--- src/rtl/vga_pkg.sv ---
// Shared types and bus constants for the VGA pixel feeder.
package vga_pkg;

   typedef enum logic [3:0] {
      ST_IDLE,
      ST_CFG_REQ,
      ST_CFG_WAIT,
      ST_STREAM,
      ST_PIX_WAIT,
      ST_POLL_REQ,
      ST_POLL_WAIT,
      ST_ACK_REQ,
      ST_ACK_WAIT
   } feeder_state_t;

   localparam logic [16:0] VGA_CTRL_ADDR    = 17'h10000;
   localparam logic [16:0] VGA_BUF_ADDR     = 17'h00000;
   localparam logic [31:0] CTRL_ENABLE      = 32'h001;
   localparam logic [31:0] CTRL_ACK         = 32'h021;
   localparam int          STATUS_READY_BIT = 3;

endpackage

--- src/rtl/vga_raster_counter.sv ---
// Raster position (column/line) and per-chunk line counter.
// The wrap outputs describe what the next advance will do, so the FSM can
// pick its exit in the same cycle it requests the advance.
module vga_raster_counter #(
   parameter int H_RES       = 640,
   parameter int V_RES       = 480,
   parameter int CHUNK_LINES = 96
) (
   input  logic        clk,
   input  logic        rst_n,
   input  logic        advance,
   input  logic        chunk_clear,
   output logic [10:0] hcount,
   output logic [10:0] vcount,
   output logic        h_wrap,
   output logic        frame_wrap,
   output logic        chunk_end
);

   localparam logic [10:0] H_LAST = 11'(H_RES - 1);
   localparam logic [10:0] V_LAST = 11'(V_RES - 1);
   localparam logic [10:0] C_LAST = 11'(CHUNK_LINES - 1);

   logic [10:0] chunk_cnt;

   assign h_wrap     = (hcount == H_LAST);
   assign frame_wrap = h_wrap && (vcount == V_LAST);
   assign chunk_end  = h_wrap && (chunk_cnt == C_LAST);

   // Advance column, line and chunk line counts on each completed pixel write.
   always_ff @(posedge clk) begin
      if (!rst_n) begin
         hcount    <= '0;
         vcount    <= '0;
         chunk_cnt <= '0;
      end else begin
         if (advance) begin
            hcount <= h_wrap ? 11'd0 : hcount + 11'd1;
            if (h_wrap) begin
               vcount <= (vcount == V_LAST) ? 11'd0 : vcount + 11'd1;
            end
         end
         if (chunk_clear) begin
            chunk_cnt <= '0;
         end else if (advance && h_wrap) begin
            chunk_cnt <= chunk_cnt + 11'd1;
         end
      end
   end

endmodule

--- src/rtl/vga_pixel_feeder.sv ---
// Streams 12-bit pixels into the VGA controller's pixel buffer over a
// single-outstanding register bus, pausing after each chunk of lines to
// poll for a free buffer and acknowledge it.
//
// state     | meaning
// ----------+----------------------------------------------------------
// IDLE      | not streaming; waits for enable_i
// CFG_REQ   | write enable word to the control register
// CFG_WAIT  | wait for the enable write to complete
// STREAM    | ready for a pixel; a handshake issues the buffer write
// PIX_WAIT  | wait for the pixel write; advance raster on completion
// POLL_REQ  | read the controller status
// POLL_WAIT | wait for status; re-poll until the buffer-ready bit is set
// ACK_REQ   | write the acknowledge word to the control register
// ACK_WAIT  | wait for the ack; stop here if the frame ended and enable is low
module vga_pixel_feeder
   import vga_pkg::*;
#(
   parameter int H_RES       = 640,
   parameter int V_RES       = 480,
   parameter int CHUNK_LINES = 96,
   parameter int TIMEOUT     = 255
) (
   input  logic        clk_i,
   input  logic        rst_n_i,
   input  logic        enable_i,
   input  logic        pixel_valid_i,
   input  logic [11:0] pixel_data_i,
   output logic        pixel_ready_o,
   output logic        sof_o,
   output logic [10:0] hcount_o,
   output logic [10:0] vcount_o,
   output logic        busy_o,
   output logic        error_o,
   output logic        write_o,
   output logic [16:0] write_address_o,
   output logic [31:0] write_data_o,
   input  logic        write_done_i,
   input  logic        write_error_i,
   output logic        read_o,
   output logic [16:0] read_address_o,
   input  logic [31:0] read_data_i,
   input  logic        read_done_i,
   input  logic        read_error_i
);

   localparam int WCW = $clog2(TIMEOUT + 1);
   localparam logic [WCW-1:0] WAIT_LIMIT = WCW'(TIMEOUT);

   feeder_state_t  state, state_nxt;
   logic [WCW-1:0] wait_cnt;
   logic           error_q, set_error;
   logic           advance, chunk_clear;
   logic           h_wrap, frame_wrap, chunk_end;
   logic           in_wait, timeout, at_origin;
   logic           unused_read_bits;

   // Only the buffer-ready flag of the status word matters here.
   assign unused_read_bits = ^{read_data_i[31:STATUS_READY_BIT+1], read_data_i[STATUS_READY_BIT-1:0]};

   assign in_wait   = (state == ST_CFG_WAIT) || (state == ST_PIX_WAIT) ||
                      (state == ST_POLL_WAIT) || (state == ST_ACK_WAIT);
   assign timeout   = (wait_cnt == WAIT_LIMIT);
   assign at_origin = (hcount_o == 11'd0) && (vcount_o == 11'd0);

   assign busy_o         = (state != ST_IDLE);
   assign error_o        = error_q;
   assign read_address_o = VGA_CTRL_ADDR;

   vga_raster_counter #(
      .H_RES       (H_RES),
      .V_RES       (V_RES),
      .CHUNK_LINES (CHUNK_LINES)
   ) u_raster (
      .clk         (clk_i),
      .rst_n       (rst_n_i),
      .advance     (advance),
      .chunk_clear (chunk_clear),
      .hcount      (hcount_o),
      .vcount      (vcount_o),
      .h_wrap      (h_wrap),
      .frame_wrap  (frame_wrap),
      .chunk_end   (chunk_end)
   );

   // State register.
   always_ff @(posedge clk_i) begin
      if (!rst_n_i) begin
         state <= ST_IDLE;
      end else begin
         state <= state_nxt;
      end
   end

   // Wait-cycle counter (restarts on every request) and sticky error flag.
   always_ff @(posedge clk_i) begin
      if (!rst_n_i) begin
         wait_cnt <= '0;
         error_q  <= 1'b0;
      end else begin
         wait_cnt <= in_wait ? wait_cnt + 1'b1 : '0;
         error_q  <= error_q | set_error;
      end
   end

   // Next-state and bus/stream outputs; errors take priority over done.
   always_comb begin
      state_nxt       = state;
      set_error       = 1'b0;
      advance         = 1'b0;
      chunk_clear     = 1'b0;
      write_o         = 1'b0;
      write_address_o = VGA_BUF_ADDR;
      write_data_o    = '0;
      read_o          = 1'b0;
      pixel_ready_o   = 1'b0;
      sof_o           = 1'b0;
      case (state)
         ST_IDLE: begin
            if (enable_i) state_nxt = ST_CFG_REQ;
         end
         ST_CFG_REQ: begin
            write_o         = 1'b1;
            write_address_o = VGA_CTRL_ADDR;
            write_data_o    = CTRL_ENABLE;
            state_nxt       = ST_CFG_WAIT;
         end
         ST_CFG_WAIT: begin
            if (write_error_i || timeout) begin
               set_error = 1'b1;
               state_nxt = ST_IDLE;
            end else if (write_done_i) begin
               state_nxt = ST_STREAM;
            end
         end
         ST_STREAM: begin
            pixel_ready_o = 1'b1;
            if (pixel_valid_i) begin
               write_o      = 1'b1;
               write_data_o = {20'h0, pixel_data_i};
               sof_o        = at_origin;
               state_nxt    = ST_PIX_WAIT;
            end
         end
         ST_PIX_WAIT: begin
            if (write_error_i || timeout) begin
               set_error = 1'b1;
               state_nxt = ST_IDLE;
            end else if (write_done_i) begin
               advance = 1'b1;
               if (chunk_end)                   state_nxt = ST_POLL_REQ;
               else if (frame_wrap && !enable_i) state_nxt = ST_IDLE;
               else                              state_nxt = ST_STREAM;
            end
         end
         ST_POLL_REQ: begin
            read_o    = 1'b1;
            state_nxt = ST_POLL_WAIT;
         end
         ST_POLL_WAIT: begin
            if (read_error_i || timeout) begin
               set_error = 1'b1;
               state_nxt = ST_IDLE;
            end else if (read_done_i) begin
               state_nxt = read_data_i[STATUS_READY_BIT] ? ST_ACK_REQ : ST_POLL_REQ;
            end
         end
         ST_ACK_REQ: begin
            write_o         = 1'b1;
            write_address_o = VGA_CTRL_ADDR;
            write_data_o    = CTRL_ACK;
            state_nxt       = ST_ACK_WAIT;
         end
         ST_ACK_WAIT: begin
            if (write_error_i || timeout) begin
               set_error = 1'b1;
               state_nxt = ST_IDLE;
            end else if (write_done_i) begin
               chunk_clear = 1'b1;
               // Raster sits at the origin only when this chunk closed a frame.
               state_nxt   = (at_origin && !enable_i) ? ST_IDLE : ST_STREAM;
            end
         end
         default: state_nxt = ST_IDLE;
      endcase
   end

endmodule

--- config.mk ---
export PLATFORM = ihp-sg13g2
export DESIGN_NAME = vga_pixel_feeder
export DESIGN_NICKNAME = d
export VERILOG_FILES = /design/src/rtl/vga_pkg.sv /design/src/rtl/vga_raster_counter.sv /design/src/rtl/vga_pixel_feeder.sv
export SDC_FILE = /design/constraint.sdc
export NUM_CORES = 1
export LEC_CHECK = 0
export BUFFER_PORTS_ARGS = -buffer_cell sg13g2_buf_2
export CORE_ASPECT_RATIO = 0.8
export CORE_MARGIN = 24
export CORE_UTILIZATION = 53
export CTS_CLUSTER_SIZE = 4
export DETAILED_ROUTE_END_ITERATION = 6
export GPL_TIMING_DRIVEN = 0
export PLACE_DENSITY = 0.89
export SYNTH_ARGS = -nofsm -noshare
export SYNTH_HDL_FRONTEND = slang
export SYNTH_SLANG_ARGS = --single-unit
--- constraint.sdc ---
create_clock -name clk_i -period 3.2 [get_ports clk_i]
set_clock_uncertainty 0.05 [all_clocks]
set_input_delay 0.64 -clock clk_i [delete_from_list [all_inputs] [get_ports clk_i]]
set_output_delay 0.64 -clock clk_i [all_outputs]
set_load 0.005 [all_outputs]
==> impl_results.md, run 1 <==
- Sequential fraction of the synthesis area: approximately 44%
- Compound-Gate Fraction of Synth Area: 3.954%
- Crit Path Max Fanout: 8
- Area contributors post-synth: dfrbpq_1, buf_1, nor2_1, xor2_1, nand4_1
- Fin crit share: 72.68%
- Most common cell in the netlist: buf_1
- Clock tree buffer depth: 2
- CTS tree: built
- Starting density of the core: 55.92%
- Synthesis-stage register bit count: 46
- Global Route Usage Sum: 7.500%
- Core ar.: 0.009101 mm²
- XOR/XNOR Fraction of Synth Area: 10.55%
- Worst-Margin Slew: approximately 0.42 ns
- Top Ports: 146
- Startpoint types: flip-flop
- FILL cells: 470
- Vias/cell: 4.786
- Rows: 22
- Mux share of post-synthesis cell area: 0.3565%
- Pre-CTS setup slack: just under 1 ns
- Nets: around 580
- Post-CTS Resized: 0
- Final Util: 71.85%
- DRT iter0 DRCs: 162
- Register Area: 0.002253 mm²
- Final setup viols: 0
- Simple-Gate Fraction of Synth Area: a little under a third
- Diode count: 0
- Layout cell share with drive strength beyond 1: 15.68%
- Final setup TNS: 0 ns
- Die Width: 157.6 µm
- Fmax: 430.0 MHz
- Total CTS buffers: 9
- Max Cap Violations: 0
- Wirelength per Cell: 22.49 µm
- Leak pwr: 184.6 nW
- H-tree lvl count: 3
- Critical path arrival: approximately 1.6 ns
- Post-CTS setup buffers: 0
- Hpwl dp: 9918 µm
- Minimum clock period: 2.326 ns
- Root buf cell: buf_4
- Yosys cell types: 34
- Synth top area share: 44.28%
- Yosys top cell by area: dfrbpq_1
- DRT Pass-1 Iters: 4
- Yosys warnings: 1
- Die area: 0.02137 mm²
- Relative slew slack: 83.41%
- Hold WC Path Type: flip-flop to flip-flop
- Skew-Pair Late Insertion Delay: 0.23 ns
- Final wirelength: 11,760 µm
- Vias in the first global route: 2,525
- Final worst slack: 0.8743 ns
- Port-buffer cells: 61
- Hold Vio Cnt, Final: 0
- Top cells by count, synth: buf_1, nor2_1, dfrbpq_1, xor2_1, nand2_1
- Overflow after GRT: 0
- # hold bufs at CTS: 0
- Area delta synth->final: 28.48%
- DR vias: 2,503
- Pins Over Slew Limit: 0
- Status: finished clean
- Largest net degree at the start of global routing: 9
- Largest family of logic cells by synthesized area: simple AND/OR/NAND/NOR gates
- Avg Cell Area, Syn: 14.67 µm²
- CP Class: flip-flop to primary output
- Initial antenna violation count: 0
- RSZ-0062 raised after global routing: no
- First-pass GRT wire length: around 18,000 µm
- VDD IR-drop max: 2269 µV
- Clock Sinks: 46
- PD cells: 199.6 mW/mm²
- CP Capture Type: primary output
- Final RePlAce weighted congestion: 0.5646
- Antenna-violating nets left: 0
- Worst path required time: 2.51 ns
- Die height: 135.6 µm
- DRC viols: 0
- Multi-input gate area in the final layout: 0.002304 mm²
- Tap cells: 0
- Worst-path clk slew: ~0.050 ns
- Post-synthesis cell count: between 300 and 400
- Area of the mapped netlist: 0.005089 mm²
- Max-fanout violation count: 0
- Leading register cell type out of synthesis: dfrbpq_1
==> state kept, by name, indices dropped and copies added, names as in the netlist <==
name	cells
state	4
u_raster.vcount	11
error_o	1
u_raster.hcount	11
wait_cnt	8
u_raster.chunk_cnt	11
==> cells by family after synthesis <==
group | Yosys count
AND/OR/NAND/NOR | 171
buffers and inverters | 71
flip-flops | 46
XOR/XNOR | 37
AO/OA/AOI/OAI | 19
other | 2
multiplexers | 1
==> report_power, final <==
part	total (mW)	switching, mW	internal [mW]
Sequential	0.834	0.0216	0.812
Clock	0.231	0.125	0.105
Combinational	0.241	0.137	0.104
Total	1.31	0.284	1.02
==> worst max-delay path, stage by stage, from the launching register on <==
cell      delay (ns)
dfrbpq_1        0.17
buf_2           0.08
buf_1           0.14
nor2_1          0.16
nor2b_1         0.19
and2_1          0.17
buf_1           0.12
buf_1           0.16
and2_1          0.13
buf_2           0.08
==> per-layer routing <==
layer   share of wire (%)  routed length [µm]  track usage, %  up-vias
Metal3                 39                4560           10.25       71
Metal2                 59                6887           20.96     1038
Metal4                2.6                 310         0.08671        2
Metal5              0.034                   4               0        -
Metal1                  -                   -               -     1392
==> layout make-up <==
cell class	count	area share (%)
multi-input cells	228	35.24
flip-flops and latches	46	34.46
tie cells	99	10.99
repair buffers	68	9.240
plain buffers	61	7.075
clock buffers	9	1.998
inverters	10	0.8324
clock inverters	2	0.1665
==> final timing paths <==
kind / startpoint / endpoint / slack [ns] / cells past startpoint
worst min-delay path: wait_cnt[6]$_SDFF_PN0_ / wait_cnt[6]$_SDFF_PN0_ / 0.29 / 2
worst min register to register: wait_cnt[6]$_SDFF_PN0_ / wait_cnt[6]$_SDFF_PN0_ / 0.29 / 2
worst max-delay path: state[3]$_SDFFE_PN0P_ / write_data_o[10] / 0.87 / 9
worst max register to register: u_raster.hcount[2]$_SDFFE_PN0P_ / u_raster.chunk_cnt[1]$_SDFFE_PP0P_ / 1.17 / 8
==> through the flow <==
step                hold slack (ns)  power (mW)  std cells  area, µm²
global route                 0.3114       1.370        523       6539
finish                       0.2900       1.305        523       6539
global placement             0.2632       1.070        505       6347
CTS                          0.2951       1.307        523       6539
detailed placement           0.2820       1.080        512       6398
floorplan                    0.2437      0.9948        444       5793
==> cells in the final DEF (no fill, tap or decap), types with 3 or more instances in the layout <==
cell type	count
nor4_1	7
buf_2	63
xnor2_1	12
nor2_1	55
nand2_1	18
tiehi	47
nor2b_1	10
a22oi_1	4
xor2_1	25
nand3_1	9
nand4_1	16
and4_1	4
nand2_2	3
and2_1	16
and3_1	3
nor3_1	16
dfrbpq_1	46
nand2b_1	4
a21oi_1	4
o21ai_1	6
a21o_1	3
tielo	52
inv_1	12
buf_4	9
buf_1	65
Note: power is estimated with default switching activity, not from simulation.
==> inputs of run 2 (changes only) <==
--- a/config.mk
+++ b/config.mk
@@ -8,11 +8,11 @@
 export BUFFER_PORTS_ARGS = -buffer_cell sg13g2_buf_2
 export CORE_ASPECT_RATIO = 0.8
 export CORE_MARGIN = 24
-export CORE_UTILIZATION = 53
+export CORE_UTILIZATION = 44
 export CTS_CLUSTER_SIZE = 4
 export DETAILED_ROUTE_END_ITERATION = 6
 export GPL_TIMING_DRIVEN = 0
-export PLACE_DENSITY = 0.89
+export PLACE_DENSITY = 0.79
 export SYNTH_ARGS = -nofsm -noshare
 export SYNTH_HDL_FRONTEND = slang
 export SYNTH_SLANG_ARGS = --single-unit
==> constraint.sdc (replaced) <==
create_clock -name clk_i -period 2 [get_ports clk_i]
set_clock_uncertainty 0.05 [all_clocks]
set_input_delay 0.4 -clock clk_i [delete_from_list [all_inputs] [get_ports clk_i]]
set_output_delay 0.4 -clock clk_i [all_outputs]
set_load 0.005 [all_outputs]
==> impl_results.md, run 2 (synthesized netlist as in run 1, its figures left out) <==
- Status: finished clean
- Root buf cell: buf_4
- Max-fanout violation count: 0 (unchanged)
- Top Usage Layer GRT: Metal2
- Logic gate share of total power: 19.0% (+0.5 points)
- Sequential power share: 63.5% (-0.4 points)
- Hold Vio Cnt, Final: 0 (unchanged)
- Fmax: 534.8 MHz
- Clock tree buffer depth: 2 (unchanged)
- VDD IR-drop max: 2981 µV (+31%)
- DRC viols: 0 (unchanged)
- First-pass GRT wire length: 18,200 µm (+3.6%)
- Hold_sp: u_raster.chunk_cnt[1]$_SDFFE_PP0P_
- DR vias: 2,517 (+0.56%)
- Hpwl dp: 9767 µm (-1.5%)
- Reg-to-reg critical path startpoint: u_raster.hcount[2]$_SDFFE_PN0P_
- Most frequent cells in the layout: buf_1, buf_2, nor2_1, tielo, tiehi
- Startpoint types: flip-flop
- Critical path arrival: 1.42 ns (-0.22 ns)
- CP Class: flip-flop to primary output
- Worst-path clk slew: 0.05 ns (about the same)
- Die Width: 168.2 µm (+6.8%)
- Vias in the first global route: 2,650 (+5.0%)
- Relative slew slack: 83.15% (-0.26 points)
- Net Switching: 461.2 µW (+63%)
- RSZ-0062 raised after global routing: no
- Rows: 24 (+9.1%)
- Worst path required time: 1.55 ns (-0.96 ns)
- CP Capture Type: primary output
- Fin crit share: 93.49%
- Vias/cell: 4.776 (-0.20%)
- Final wirelength: 11,660 µm (-0.83%)
- Tap cells: 0 (unchanged)
- Crit Path Max Fanout: 8 (unchanged)
- Port-buffer cells: 61 (unchanged)
- Diode count: 0 (unchanged)
- DRT iter0 DRCs: 168 (+3.7%)
- Nets: 579 (+0.70%)
- Total CTS buffers: 9 (unchanged)
- Routing usage on Metal2: 19.05% (-1.9 points)
- Hold WC Path Type: flip-flop to flip-flop
- Die height: 144.2 µm (+6.3%)
- PD cells: 319.2 mW/mm² (+60%)
- Layout cell share with drive strength beyond 1: 16.70% (+1.0 points)
- Die area: 0.02426 mm² (+14%)
- Pins Over Slew Limit: 0 (unchanged)
- Final RePlAce weighted congestion: 0.5002 (-11%)
- # hold bufs at CTS: 0 (unchanged)
- Final setup viols: 0 (unchanged)
- Max Cap Violations: 0 (unchanged)
- CTS tree: built
- Clock share of power: 17.5% (-0.2 points)
- Clock Sinks: 46 (unchanged)
- Top Registers: u_raster.chunk_cnt: 11 flops, u_raster.hcount: 11 flops, u_raster.vcount: 11 flops
- Leak pwr: 291.9 nW (+58%)
- Overflow after GRT: 0 (unchanged)
- Worst-Margin Slew: 0.4225 ns (+0.006538 ns)
- Minimum clock period: approximately 1.9 ns
- Starting density of the core: 46.75% (-9.2 points)
- Top Ports: 146 (unchanged)
- Core ar.: 0.01089 mm² (+20%)
- H-tree lvl count: 3 (unchanged)
- Sw Share: 21.94% (+0.22 points)
- Worst setup path start: state[3]$_SDFFE_PN0P_
- Pint: 1.641 mW (+61%)
- Commonest non-fill, non-tap cell in the layout: buf_1
- Largest net degree at the start of global routing: 11 (+2)
- Wirelength per Cell: 22.13 µm (-1.6%)
- Final Util: 60.50% (-11 points)
- Initial antenna violation count: 0 (unchanged)
- Area delta synth->final: 29.41%
- Routing usage on Metal3: 8.564% (-1.7 points)
- Antenna-violating nets left: 0 (unchanged)
- DRT Pass-1 Iters: 4 (unchanged)
- Skew-Pair Late Insertion Delay: 0.23 ns (about the same)
- Global Route Usage Sum: 6.615% (-0.89 points)
- Minimum hold slack: 0.2846 ns (-0.005425 ns)
- Metal4 usage: 0% (-0.087 points)
run 2: worst max-delay path, cell delays in order (launching register included):
cell and delay [ns]:
dfrbpq_1 0.18, buf_2 0.07, buf_1 0.15, nor2_2 0.11, nor2b_2 0.15, and2_2 0.14, buf_1 0.09, buf_2 0.12
and2_1 0.10, buf_2 0.08
run 2: worst paths after layout:
kind | endpoint | slack [ns] | cells past startpoint
setup / recovery | write_data_o[9] | 0.13 | 9
hold / removal | u_raster.chunk_cnt[1]$_SDFFE_PP0P_ | 0.28 | 2
setup reg to reg | u_raster.chunk_cnt[2]$_SDFFE_PP0P_ | 0.14 | 8
hold reg to reg | u_raster.chunk_cnt[1]$_SDFFE_PP0P_ | 0.28 | 2
run 2: power groups by stage:
stage | sequential (mW) | clock, mW | combinational, mW
after CTS | 1.33 | 0.379 | 0.378
after global routing | 1.34 | 0.408 | 0.448
after floorplan | 1.34 | 0 | 0.251
final | 1.33 | 0.367 | 0.400
after global placement | 1.35 | 0 | 0.370
after detailed placement | 1.35 | 0 | 0.377
run 2: through the flow:
stage	cells	setup TNS [ns]	power [mW]	setup slack (ns)	area (µm²)
final	527	0	2.102	0.1302	6586
after CTS	522	0	2.089	0.01087	6532
after global placement	505	0	1.716	0.2368	6347
after floorplan	444	0	1.592	0.5228	5793
after global routing	527	0	2.195	0.003064	6586
after detailed placement	511	-0.002891	1.726	-0.002891	6390
run 2: what timing repair did:
item                                    CTS  global route
endpoints found under the setup margin    1            13
endpoints found under the hold margin     0             0
gates resized for setup                   0             6
setup buffers                             0             4
pin swaps                                 1             1
run 2: layout make-up:
cell class / count / area [µm²]
Clock buffer: 9 / 130.6
Sequential cell: 46 / 2253
Buffer: 61 / 462.7
Clock inverter: 2 / 10.89
Multi-Input combinational cell: 228 / 2321
Inverter: 10 / 54.43
Fill cell: 616 / 4300
Timing Repair Buffer: 72 / 635.0
Tie cell: 99 / 718.5
run 2: metal layers:
metal   part of all wire (%)  wire length (µm)  up-vias
Metal2                    64              7446     1057
Metal1                     -                 -     1401
Metal3                    34              3977       59
Metal5                     0                 0        -
Metal4                   2.0               238        0
==> inputs of run 3 (changes only) <==
--- a/config.mk
+++ b/config.mk
@@ -7,7 +7,7 @@
 export LEC_CHECK = 0
 export BUFFER_PORTS_ARGS = -buffer_cell sg13g2_buf_2
 export CORE_ASPECT_RATIO = 0.8
-export CORE_MARGIN = 24
+export CORE_MARGIN = 20
 export CORE_UTILIZATION = 44
 export CTS_CLUSTER_SIZE = 4
 export DETAILED_ROUTE_END_ITERATION = 6
==> impl_results.md, run 3 (synthesized netlist as in run 1, its figures left out) <==
- Status: finished clean
- Hold Vio Cnt, Final: 0 (unchanged)
- Worst setup path start: state[1]$_SDFFE_PN0P_
- Reg2Reg Depth: 9 (+1)
- Hold WC Path Type: flip-flop to flip-flop
- Die area: 0.02182 mm² (-10%)
- Root buf cell: buf_4
- Worst-Margin Slew: 0.3920 ns (-0.03052 ns)
- Fin crit share: 92.03% (-1.5 points)
- Tap cells: 0 (unchanged)
- Final RePlAce weighted congestion: 0.5079 (+1.5%)
- PD cells: 317.0 mW/mm² (-0.71%)
- DRT iter0 DRCs: 182 (+8.3%)
- RSZ-0062 raised after global routing: no
- DRC viols: 0 (unchanged)
- Largest net degree at the start of global routing: 11 (unchanged)
- Worst setup path endpoint: write_data_o[9]
- Most frequent cells in the layout: buf_2, buf_1, nor2_1, tielo, tiehi
- Top Registers: u_raster.chunk_cnt: 11 flops, u_raster.hcount: 11 flops, u_raster.vcount: 11 flops
- Hpwl dp: 9332 µm (-4.5%)
- Most common cell on crit path: buf_2
- Port-buffer cells: 61 (unchanged)
- Critical path arrival: 1.39 ns (-0.03 ns)
- R2r endpoint: u_raster.vcount[7]$_SDFFE_PN0P_
- CP Class: flip-flop to primary output
- Worst path required time: 1.55 ns (about the same)
- Area delta synth->final: 29.55%
- DR vias: 2,493 (-0.95%)
- DRT Pass-1 Iters: 4 (unchanged)
- VDD IR-drop max: 2908 µV (-2.4%)
- Clock Sinks: 46 (unchanged)
- Multi-input gate area in the final layout: 0.002317 mm² (-0.16%)
- Crit path cell chain: buf_2 > buf_1 > nand2_2 > nor2b_2 > and2_2 > buf_1 > buf_2 > and2_1 > buf_2
- Clock tree buffer depth: 2 (unchanged)
- Fmax: 543.3 MHz (+1.6%)
- Total CTS buffers: 9 (unchanged)
- Max-fanout violation count: 0 (unchanged)
- Final setup viols: 0 (unchanged)
- Minimum clock period: 1.841 ns (-0.02924 ns)
- Reg-to-reg critical path startpoint: u_raster.hcount[4]$_SDFFE_PN0P_
- Starting density of the core: 46.75% (unchanged)
- Overflow after GRT: 0 (unchanged)
- Nets: 578 (-0.17%)
- Antenna-violating nets left: 0 (unchanged)
- CTS tree: built
- Max Cap Violations: 0 (unchanged)
- Wirelength per Cell: 20.92 µm (-5.5%)
- Global Route Usage Sum: 6.881% (+0.27 points)
- Die height: 136.2 µm (-5.5%)
- Register Area: 0.002253 mm² (unchanged)
- Pins Over Slew Limit: 0 (unchanged)
- First-pass GRT wire length: 16,780 µm (-7.8%)
- Hold_sp: wait_cnt[0]$_SDFF_PN0_
- Diode count: 0 (unchanged)
- Leak pwr: 289.0 nW (-1.0%)
- Reg2Reg Setup Slack: 0.22 ns (+0.08 ns)
- Core ar.: 0.01089 mm² (unchanged)
- Relative slew slack: 84.37% (+1.2 points)
- Crit Path Max Fanout: 8 (unchanged)
- Worst-path clk slew: 0.05 ns (about the same)
- Top Ports: 146 (unchanged)
- Skew-Pair Late Insertion Delay: 0.23 ns (about the same)
- Rows: 24 (unchanged)
- Total chip power: 2.090 mW (-0.60%)
- Final setup TNS: 0 ns (unchanged)
- Vias/cell: 4.740 (-0.77%)
- Startpoint types: flip-flop
- Final wirelength: 11,000 µm (-5.7%)
- Vias in the first global route: 2,490 (-6.0%)
- H-tree lvl count: 3 (unchanged)
- Worst path max stage delay: 0.18 ns (about the same)
- CP Capture Type: primary output
- Layout cell share with drive strength beyond 1: 16.92% (+0.22 points)
- Initial antenna violation count: 0 (unchanged)
- CP max stage cell: dfrbpq_1
- # hold bufs at CTS: 0 (unchanged)
- Die Width: 160.2 µm (-4.8%)
- FILL cells: 622 (+0.97%)
run 3: cell types whose count changed in the layout (fill, tap and decap cells not counted):
cell,previous run,this run
buf_1,68,65
buf_2,64,65
buf_8,1,2
nand2_1,16,17
nand2_2,5,4
run 3: cell type report:
cell class                 instances  share of cell area (%)
buffer                            61                   7.017
clock buffer                       9                   1.981
clock inverter                     2                  0.1651
inverter                          10                  0.8255
multi-input combinational        228                   35.14
sequential                        46                   34.18
tie                               99                   10.90
timing repair buffer              71                   9.796
run 3: worst min path at each step:
stage                                 endpoint  slack (ns)  depth (start not counted)
6_report                wait_cnt[0]$_SDFF_PN0_        0.28                          1
5_1_grt        u_raster.vcount[5]$_SDFFE_PN0P_        0.29                          2
4_1_cts                 wait_cnt[0]$_SDFF_PN0_        0.28                          1
3_5_place_dp            wait_cnt[0]$_SDFF_PN0_        0.27                          1
3_3_place_gp            wait_cnt[0]$_SDFF_PN0_        0.27                          1
2_1_floorplan           wait_cnt[0]$_SDFF_PN0_        0.24                          1
run 3: repair_timing:
action | CTS | global route
setup endpoints to repair | 0 | 16
resized for setup | 0 | 6
setup buffers | 0 | 3
run 3: metrics by stage:
stage          instance area (µm²)  setup slack, ns  util [%]  hold WS (ns)  instances
5_1_grt                       6594          0.03911     60.57        0.2853        526
3_5_place_dp                  6390         0.007939     58.70        0.2695        511
6_report                      6594           0.1594     60.57        0.2823        526
3_3_place_gp                  6347           0.2228     58.30        0.2664        505
2_1_floorplan                 5793           0.5228         -        0.2437        444
4_1_cts                       6532          0.03351     60.00        0.2843        522
run 3: critical path, delay by kind of cell (launching register included):
family        cells  cell delay (ns)
flops             1             0.18
buf+inv           5             0.54
simple gates      4             0.45
run 3: metal layers:
metal / vias up / part of all wire, % / GRT usage, % / wire length (µm)
Metal5: - / 0 / 0 / 0
Metal4: 0 / 2.7 / 0.04338 / 295
Metal3: 62 / 35 / 9.069 / 3893
Metal2: 1032 / 62 / 20.04 / 6815
Metal1: 1399 / - / - / -
run 3: power breakdown:
group	internal (mW)	switching [mW]	total [mW]
clock	0.168	0.192	0.361
sequential	1.30	0.0350	1.33
combinational	0.172	0.222	0.394
